[src/rtl/mavg_pkg.sv]
// Shared widths and the stage-1 pipeline record for the multi-channel moving-average filter.
package mavg_pkg;

  // Stage-1 record is sized for the widest supported configuration.
  localparam int STAGE_DATA_MAX = 32;
  localparam int STAGE_CH_MAX   = 4;

  function automatic int acc_width(input int data_width, input int max_wind_width);
    return data_width + max_wind_width;
  endfunction

  function automatic int ch_width(input int num_ch);
    return (num_ch <= 1) ? 1 : $clog2(num_ch);
  endfunction

  typedef struct packed {
    logic [STAGE_DATA_MAX-1:0] data;
    logic [STAGE_CH_MAX-1:0]   ch;
    logic                      full;   // slot being overwritten held a live sample
    logic                      emit;   // window complete after this write
    logic                      valid;
  } stage1_t;

endpackage

[src/rtl/mavg_sample_ram.sv]
// Single-port, read-first sample store; the read port updates only when enabled.
module mavg_sample_ram #(
  parameter int DATA_WIDTH = 16,
  parameter int DEPTH      = 128,
  parameter int ADDR_W     = 7
) (
  input  logic                  clk,
  input  logic                  ce,
  input  logic                  we,
  input  logic [ADDR_W-1:0]     addr,
  input  logic [DATA_WIDTH-1:0] wdata,
  output logic [DATA_WIDTH-1:0] rdata
);

  logic [DATA_WIDTH-1:0] mem [DEPTH];

  always_ff @(posedge clk) begin
    if (ce) begin
      rdata <= mem[addr];
      if (we) mem[addr] <= wdata;
    end
  end

endmodule

[src/rtl/mavg_filter_mc.sv]
// Time-multiplexed per-channel moving average over a 2^w window with a 2-cycle,
// globally stalled pipeline: accept/RAM -> accumulate -> round, shift and present.
module mavg_filter_mc
  import mavg_pkg::*;
#(
  parameter int  NUM_CH         = 4,
  parameter int  DATA_WIDTH     = 16,
  parameter int  MAX_WIND_WIDTH = 5,
  parameter int  SIGNED         = 0,
  localparam int CH_W           = ch_width(NUM_CH),
  localparam int WS_W           = $clog2(MAX_WIND_WIDTH + 1)
) (
  input  logic                  clk,
  input  logic                  reset,
  input  logic                  clear,
  input  logic [WS_W-1:0]       wind_sel,
  input  logic                  round_en,
  input  logic                  s_valid,
  output logic                  s_ready,
  input  logic [DATA_WIDTH-1:0] s_data,
  input  logic [CH_W-1:0]       s_ch,
  output logic                  m_valid,
  input  logic                  m_ready,
  output logic [DATA_WIDTH-1:0] m_data,
  output logic [CH_W-1:0]       m_ch,
  output logic                  err_ch
);

  localparam int ACC_W  = acc_width(DATA_WIDTH, MAX_WIND_WIDTH);
  localparam int PTR_W  = MAX_WIND_WIDTH;
  localparam int FILL_W = MAX_WIND_WIDTH + 1;
  localparam int DEPTH  = NUM_CH << PTR_W;
  localparam int RAM_AW = $clog2(DEPTH);

  function automatic logic [WS_W-1:0] clamp_w(input logic [WS_W-1:0] w);
    if (int'(w) > MAX_WIND_WIDTH) return WS_W'(MAX_WIND_WIDTH);
    return w;
  endfunction

  function automatic logic [ACC_W-1:0] extend(input logic [DATA_WIDTH-1:0] x);
    if (SIGNED != 0) return ACC_W'($signed(x));
    return ACC_W'(x);
  endfunction

  // One guard bit keeps the rounding offset from wrapping a full-scale sum.
  function automatic logic [DATA_WIDTH-1:0] average(input logic [ACC_W-1:0] a,
                                                    input logic [WS_W-1:0]  w,
                                                    input logic             rnd);
    logic signed [ACC_W:0] sum;
    logic signed [ACC_W:0] res;
    sum = (SIGNED != 0) ? {a[ACC_W-1], a} : {1'b0, a};
    if (rnd && w != '0) sum = sum + ((ACC_W+1)'(1) << (w - 1'b1));
    if (SIGNED != 0) res = sum >>> w;
    else             res = $signed($unsigned(sum) >> w);
    return res[DATA_WIDTH-1:0];
  endfunction

  logic [WS_W-1:0]       w_q;
  logic [PTR_W-1:0]      ptr_q  [NUM_CH];
  logic [FILL_W-1:0]     fill_q [NUM_CH];
  logic [ACC_W-1:0]      acc_q  [NUM_CH];

  stage1_t               s1_p1;
  logic [ACC_W-1:0]      acc_p2;
  logic [CH_W-1:0]       ch_p2;
  logic                  vld_p2;

  logic                  en, accept, ch_ok, wr;
  logic [FILL_W-1:0]     win_size;
  logic [PTR_W-1:0]      ptr_mask;
  logic [PTR_W-1:0]      cur_ptr;
  logic [FILL_W-1:0]     cur_fill;
  logic [ACC_W-1:0]      cur_acc, acc_new;
  logic [DATA_WIDTH-1:0] old_data;
  logic                  unused_p1;

  assign en       = !m_valid || m_ready;
  assign s_ready  = en && !clear;
  assign ch_ok    = int'(s_ch) < NUM_CH;
  assign accept   = s_valid && s_ready && !reset;
  assign wr       = accept && ch_ok;
  assign win_size = FILL_W'(1) << w_q;
  assign ptr_mask = PTR_W'(win_size - 1'b1);
  assign unused_p1 = ^s1_p1;

  always_comb begin
    cur_ptr  = '0;
    cur_fill = '0;
    cur_acc  = '0;
    for (int i = 0; i < NUM_CH; i++) begin
      if (s_ch == CH_W'(i)) begin
        cur_ptr  = ptr_q[i];
        cur_fill = fill_q[i];
      end
      if (s1_p1.ch[CH_W-1:0] == CH_W'(i)) cur_acc = acc_q[i];
    end
    acc_new = cur_acc + extend(s1_p1.data[DATA_WIDTH-1:0])
            - (s1_p1.full ? extend(old_data) : '0);
  end

  mavg_sample_ram #(
    .DATA_WIDTH (DATA_WIDTH),
    .DEPTH      (DEPTH),
    .ADDR_W     (RAM_AW)
  ) u_ram (
    .clk   (clk),
    .ce    (wr),
    .we    (wr),
    .addr  (RAM_AW'({s_ch, cur_ptr})),
    .wdata (s_data),
    .rdata (old_data)
  );

  // Stage 0: per-channel pointer/fill bookkeeping at accept; accumulators retire in stage 2.
  always_ff @(posedge clk) begin
    if (reset || clear) begin
      w_q <= clamp_w(wind_sel);
      for (int i = 0; i < NUM_CH; i++) begin
        ptr_q[i]  <= '0;
        fill_q[i] <= '0;
        acc_q[i]  <= '0;
      end
    end else begin
      for (int i = 0; i < NUM_CH; i++) begin
        if (wr && s_ch == CH_W'(i)) begin
          ptr_q[i] <= (ptr_q[i] + 1'b1) & ptr_mask;
          if (fill_q[i] < win_size) fill_q[i] <= fill_q[i] + 1'b1;
        end
        if (en && s1_p1.valid && s1_p1.ch[CH_W-1:0] == CH_W'(i)) acc_q[i] <= acc_new;
      end
    end
  end

  // Stage 1: accepted sample plus the fill state seen at accept.
  always_ff @(posedge clk) begin
    if (reset || clear) begin
      s1_p1.valid <= 1'b0;
    end else if (en) begin
      s1_p1.valid <= wr;
      s1_p1.data  <= STAGE_DATA_MAX'(s_data);
      s1_p1.ch    <= STAGE_CH_MAX'(s_ch);
      s1_p1.full  <= (cur_fill == win_size);
      s1_p1.emit  <= (cur_fill + 1'b1 >= win_size);
    end
  end

  // Stage 2: updated window sum.
  always_ff @(posedge clk) begin
    if (reset || clear) begin
      vld_p2 <= 1'b0;
    end else if (en) begin
      vld_p2 <= s1_p1.valid && s1_p1.emit;
      acc_p2 <= acc_new;
      ch_p2  <= s1_p1.ch[CH_W-1:0];
    end
  end

  // Output stage: round, divide by the window and present.
  always_ff @(posedge clk) begin
    if (reset) begin
      m_valid <= 1'b0;
      m_data  <= '0;
      m_ch    <= '0;
    end else if (clear) begin
      m_valid <= 1'b0;
    end else if (en) begin
      m_valid <= vld_p2;
      m_data  <= average(acc_p2, w_q, round_en);
      m_ch    <= ch_p2;
    end
  end

  always_ff @(posedge clk) begin
    if (reset || clear)     err_ch <= 1'b0;
    else if (accept && !ch_ok) err_ch <= 1'b1;
  end

endmodule

[config.mk]
export PLATFORM = asap7
export DESIGN_NAME = mavg_filter_mc
export DESIGN_NICKNAME = d
export VERILOG_FILES = /design/src/rtl/mavg_pkg.sv /design/src/rtl/mavg_sample_ram.sv /design/src/rtl/mavg_filter_mc.sv
export SDC_FILE = /design/constraint.sdc
export NUM_CORES = 2
export LEC_CHECK = 0
export ABC_CLOCK_PERIOD_IN_PS = 1480
export BUFFER_PORTS_ARGS = -buffer_cell BUFx3_ASAP7_75t_R
export CAP_MARGIN = 10
export CORE_ASPECT_RATIO = 1.25
export CORE_MARGIN = 1.2
export CORE_UTILIZATION = 50
export CORNER = TC
export CTS_CLUSTER_SIZE = 20
export DETAILED_ROUTE_END_ITERATION = 10
export GPL_TIMING_DRIVEN = 0
export PLACE_DENSITY = 0.72
export SLEW_MARGIN = 0
export SYNTH_ARGS = -nofsm -noshare
export SYNTH_HDL_FRONTEND = slang
export SYNTH_SLANG_ARGS = --single-unit
[constraint.sdc]
# times in ps, capacitances in fF
create_clock -name clk -period 1480 [get_ports clk]
set_input_delay 74 -clock clk [delete_from_list [all_inputs] [get_ports clk]]
set_output_delay 74 -clock clk [all_outputs]
set_load 2 [all_outputs]
Word level (Yosys, flattened, before mapping). Memory sizes are Yosys's and may differ from the RTL's. A register that Yosys moved wholly into a read port is not among the register bits. Cells that the tools add are included.

Register bits after elaboration: 67. Bits in latches: 0. RAM bits: 2176. Bits in read-only memories: 0. Bits of input ports: 27. Output and inout port bits: 21. Word-level logic and storage cells: 166. Memories kept: 4.

Add/sub/neg operators: 14. Multiply operators: 0. Divide/modulo/power cells: 0. Magnitude comparators: 6. Equality and inequality tests: 7. Shift operators: 3. Mux-type cells: 77. Bitwise operators: 18. Reduce and logical (&&, ||, !) cells: 25.

Memory list: u_ram.mem (depth 128, bits a word 16, rd ports 1, clocked after Yosys merged registers in 1, wr ports 1, line mavg_sample_ram.sv:15) `logic [DATA_WIDTH-1:0] mem [DEPTH];`; acc_q (depth 4, bits a word 21, rd ports 4, clocked after Yosys merged registers in 0, wr ports 4, line mavg_filter_mc.sv:61) `logic [ACC_W-1:0] acc_q [NUM_CH];`; fill_q (depth 4, bits a word 6, rd ports 4, clocked after Yosys merged registers in 0, wr ports 4, line mavg_filter_mc.sv:60) `logic [FILL_W-1:0] fill_q [NUM_CH];`; ptr_q (depth 4, bits a word 5, rd ports 4, clocked after Yosys merged registers in 0, wr ports 4, line mavg_filter_mc.sv:59) `logic [PTR_W-1:0] ptr_q [NUM_CH];`.

Operators with widths (count): $mux W21 (8); $mux W22 (4); $mux W6 (8); $mux W1 (46); $mux W5 (8); $add A6 B1 Y6 const B (5); $lt A6 B6 Y1 (4); $add A22 B22 Y22 (1); $shl A1 B3 Y22 const A (1); $shr A22 B3 Y16 (1); $add A21 B16 Y21 (1); $sub A21 B16 Y21 (1); $add A5 B1 Y5 const B (4); $and A5 B5 Y5 (4); $mux W16 (1); $logic_and A1 B1 Y1 (14); $or A1 B1 Y1 (12); $eq A2 B2 Y1 const B (4); $eq A6 B6 Y1 (1); $ge A6 B6 Y1 (1); $mux W3 (2); $shl A1 B3 Y6 const A (1); $sub A5 B1 Y5 const B (1); $eq A2 B1 Y1 const B (2); other kinds (9) (15).

Depth between registers and ports, before layout.
Word-level depth: 10. Gate-level depth with buffers: 21. Depth with buffers taken out: 16.

Hierarchy. Synthesis repeated with hierarchy kept, for this count alone.

Cell total of the unflattened synthesis: 11302. Area, all modules: 1500.326 um2.

By module, submodules not included: mavg_sample_ram (instances 1, cells an instance 9746, area an instance 1312.637 um2, seq. area each 601.862 um2); mavg_filter_mc (instances 1, cells an instance 1556, area an instance 187.688 um2, seq. area each 56.862 um2).

Worst setup path before layout. Ideal clock, no wire load.

Kind: register -> register. Start: register s1_p1[3] (netlist bit). End: register acc_p2[19]. Setup time: 20.6 ps. Data arrival time: 703.4 ps. Data required time: 1459.4 ps. Setup slack: 756.0 ps. Stages on the path, launching flop included: 21. Path buffers: 6. Clock period less this slack: 724.0 ps. Cells stage by stage: DFFHQNx1 > BUFx2 > BUFx2 > INVx1 > BUFx2 > BUFx2 > BUFx2 > OAI21x1 > AO21x1 > FAx1 > INVx1 > FAx1 > MAJx2 > OA21x2 > OR3x1 > OA221x2 > OA221x2 > NOR2x1 > BUFx2 > OR4x1 > AND4x1.

Longest elaborated chain between the ends: 7. Elaborated cells on any way between the ends: 10. Classes of those cells: add/sub: 2; eq/ne: 3; mux: 4; reduce/logical: 1.

Ends and longest elaborated chain: start: declaration (line mavg_filter_mc.sv:63) `stage1_t s1_p1;`; $logic_not A2 Y1 (line mavg_filter_mc.sv:95) `if (s1_p1.ch[CH_W-1:0] == CH_W'(i)) cur_acc = acc_q[i];`; $mux W21 (3 in series) (line mavg_filter_mc.sv:95); $mux W21 * (line mavg_filter_mc.sv:95); $add A21 B16 Y21 * (line mavg_filter_mc.sv:97) `acc_new = cur_acc + extend(s1_p1.data[DATA_WIDTH-1:0])`; $sub A21 B16 Y21 * (line mavg_filter_mc.sv:98) `- (s1_p1.full ? extend(old_data) : '0);`; end signal: assignment (line mavg_filter_mc.sv:153) `acc_p2 <= acc_new;`; end: declaration (line mavg_filter_mc.sv:64) `logic [ACC_W-1:0] acc_p2;`.

Every way passes the cells marked *; elsewhere a longest branch is shown, timed or not. A chain may end at the register's enable or synchronous reset.

Final worst setup path. Same ends and word-level chain as after synthesis.

==> run_results.csv <==
group,metric,value,unit
route,avgViaCountPerCell,11.5,
yosys,syn-num-nets,10534,
cts,insertion_delay,137,ps
cts,cts_setup_buffers,0,
power,switching_power,1.34,mW
sta,max_freq,1.21,GHz
sta,final.setup_skew,19.6,ps
yosys,synthCells,10489,
route,routed_wl,72700,um
floorplanning,die_x,50.7,um
cts,ctsLongestPathBuffers,4,
finish,nets,10805,
route,num_vias,130646,
finish,layout_common_cells,"DFFHQNx1 (2259), AO21x1 (2198), NOR2x1 (2135), BUFx2 (1095), OA33x2 (574)",
route,antenna_left,0,
yosys,yosysWarningCount,1,
power,clockPowerShare,34.4,%
cts,cts_root_buf,"BUFx16f",
power,p_comb_share,21.1,%
yosys,ys_async_sr_fraction,0,%
cts,htreeDepth,4,
power,leakage,1430,nW
place,io_buffers,28,
cts,clkTransAtPathRegs,17,ps
global_routing,gr-usage-all-layers,25.9,%
yosys,synth-main-ff-cell,"DFFHQNx1",
finish,syn_to_final_growth,6.03,%
route,drt_iter0_markers,5596,
status,status,"complete, no violations",
floorplanning,die_y,62.8,um
power,p_total,4.66,mW
cts,cts_tree,"built",
floorplanning,num_rows,223,
sta,setup-tns-final,0,ps
power,power_density,3010,mW/mm2
place,hpwl,49400,um
place,pre_cts_ws,663,ps
yosys,yosysSeqAreaShare,45.1,%
hold_path,hold_start,"s_valid",
power,p_seq_share,44.4,%
setup_path,required,1592,ps
global_routing,grt_max_degree,21,
hold_path,hold_path_class,"input pin to flop",
setup_path,arrival,940,ps
yosys,syn_area,0.00146,mm2
sta,rsz0062_at_grt,"no",
cts,cts_sinks,2259,
setup_path,path_class,"flop to flop",
global_routing,gr-total-overflow,0,
yosys,ys_seq_elements,2259,
yosys,synth_top_area_share,45.1,%
setup_path,end_kind,"flop",
finish,final_common_cell,"DFFHQNx1",
floorplanning,fp.coreArea,0.00291,mm2
yosys,synth_area_leader_cell,"DFFHQNx1",
sta,period_share,55.9,%
sta,relSlewSlack,29.1,%
run,drv_cap,0,
power,p_int,3.31,mW
yosys,ys_top_cells_by_area,"DFFHQNx1 (45%), AO21x1 (13%), NOR2x1 (13%)",
global_routing,grt_pass1_vias,101184,
place,place.gp.congestion,0.839,
setup_path,reg2reg_from,"s1_p1[3]",
route,drc,0,
setup_path,critPathMaxFanout,10,
global_routing,grt_pass1_wl,90500,um
setup_path,critPathLaunchType,"flop",
route,drtPass1Iterations,8,
sta,setup_slack,652,ps
power,switching_share,28.9,%
yosys,ys_types,49,
sta,hold_violations,0,
sta,setup_viol,0,
sta,slew_viol_final,0,
sta,tightest_slew,227,ps
floorplanning,ios,48,
setup_path,critical_path.startpoint,"s1_p1[3]",
route,wl_per_cell,6.41,um
cts,cts_resized,0,
yosys,syn_area_per_cell,0.139,um2
floorplanning,start_util,50.2,%
finish,diodes,0,
cts,cts_inserted_buffers,139,
sta,fin_crit,828,ps
floorplanning,die_area,0.00319,mm2
finish,drive_above_1_share,26.3,%
power,ir_drop,2.54,mV
[worst paths after layout]
path | end | slack, ps | cells after the start
setup / recovery | acc_p2[19] | 652 | 20
hold / removal | s1_p1[0] | 23 | 5
setup reg to reg | acc_p2[19] | 652 | 20
hold reg to reg | acc_q[2][7] | 51 | 1
[state kept, by name, summed over array words and instances, names as in the netlist]
signal and flops:
m_data 16, w_q 3, s1_p1 21, fill_q 24
vld_p2 1, u_ram.rdata 16, acc_p2 21, u_ram.mem 2048
m_ch 2, ptr_q 20, acc_q 84, m_valid 1
ch_p2 2
[worst max-delay path: stages (launching register included)]
cell and delay [ps]:
DFFHQNx1 62, BUFx2 39, BUFx2 41, INVx1 22
BUFx2 41, BUFx2 46, BUFx2 55, OAI21x1 16
AO21x1 32, FAx1 100, INVx1 27, FAx1 29
MAJx2 39, OA21x2 27, OR3x1 34, OA221x2 43
OA221x2 34, NOR2x1 20, BUFx2 42, OR4x1 25
AND4x1 29
[final cells by class]
type,instances,area (um2)
timing repair buffer,130,9.89
fill,13740,1360
clock inverter,5,0.962
multi-input combinational,6915,708
tap,558,16.3
buffer,1131,85.1
clock buffer,148,61.0
inverter,183,8.09
sequential,2259,659
tie,1,0.0437
[synthesized netlist by cell type, types with 39 or more instances]
| master | n |
|---|---|
| BUFx2 | 989 |
| AND2x2 | 105 |
| INVx1 | 180 |
| OAI22x1 | 214 |
| DFFHQNx1 | 2259 |
| AND3x1 | 184 |
| OA33x2 | 574 |
| OAI21x1 | 39 |
| AND4x1 | 244 |
| OR3x1 | 155 |
| OR4x1 | 45 |
| NAND2x1 | 114 |
| OR2x2 | 79 |
| AO21x1 | 2198 |
| OA211x2 | 64 |
| NOR2x1 | 2135 |
| OA21x2 | 76 |
| OA22x2 | 325 |
| BUFx3 | 131 |
[power groups by stage]
stage,combinational [mW],sequential [mW],clock [mW]
2_1_floorplan,0.682,2.10,0
3_3_place_gp,0.918,2.12,0
3_5_place_dp,0.924,2.12,0
4_1_cts,0.933,2.07,1.57
5_1_grt,0.965,2.07,1.62
6_report,0.984,2.07,1.60
[per-layer routing]
metal	track usage (%)	wire (um)
M7	2.02	827
M6	2.43	1580
M5	20.2	9950
M4	19.1	15500
M3	45.4	29300
M2	42.5	15600
[stage by stage]
step | cells | instance area, um2 | hold slack, ps | utilization (%)
2_1_floorplan | 10489 | 1460 | 49.7 | -
3_3_place_gp | 11075 | 1480 | 50.8 | 50.9
3_5_place_dp | 11075 | 1480 | 51.4 | 50.9
4_1_cts | 11330 | 1550 | 0.213 | 53.3
5_1_grt | 11330 | 1550 | 19.2 | 53.3
6_report | 11330 | 1550 | 23.1 | 53.3
[logic make-up (layout without fill, tap and decap cells)]
kind of cell               Yosys count  in the layout  share of synthesized area (%)
AOI/OAI and AO/OA                 3718           3718                           28.4
xor gates and xnor gates            62             62                          0.681
adders and majority gates           30             30                          0.360
buffers and inverters             1314           1597                           6.39
DFF                               2259           2259                           45.1
other                                1              1                        0.00300
and+or+nand+nor                   3105           3105                           19.1
[what timing repair did]
item,in CTS,in global routing
setup endpoints to repair,0,0
hold buffers,102,0
endpoints found under the hold margin,475,0
Note: power is estimated with default switching activity, not from simulation.
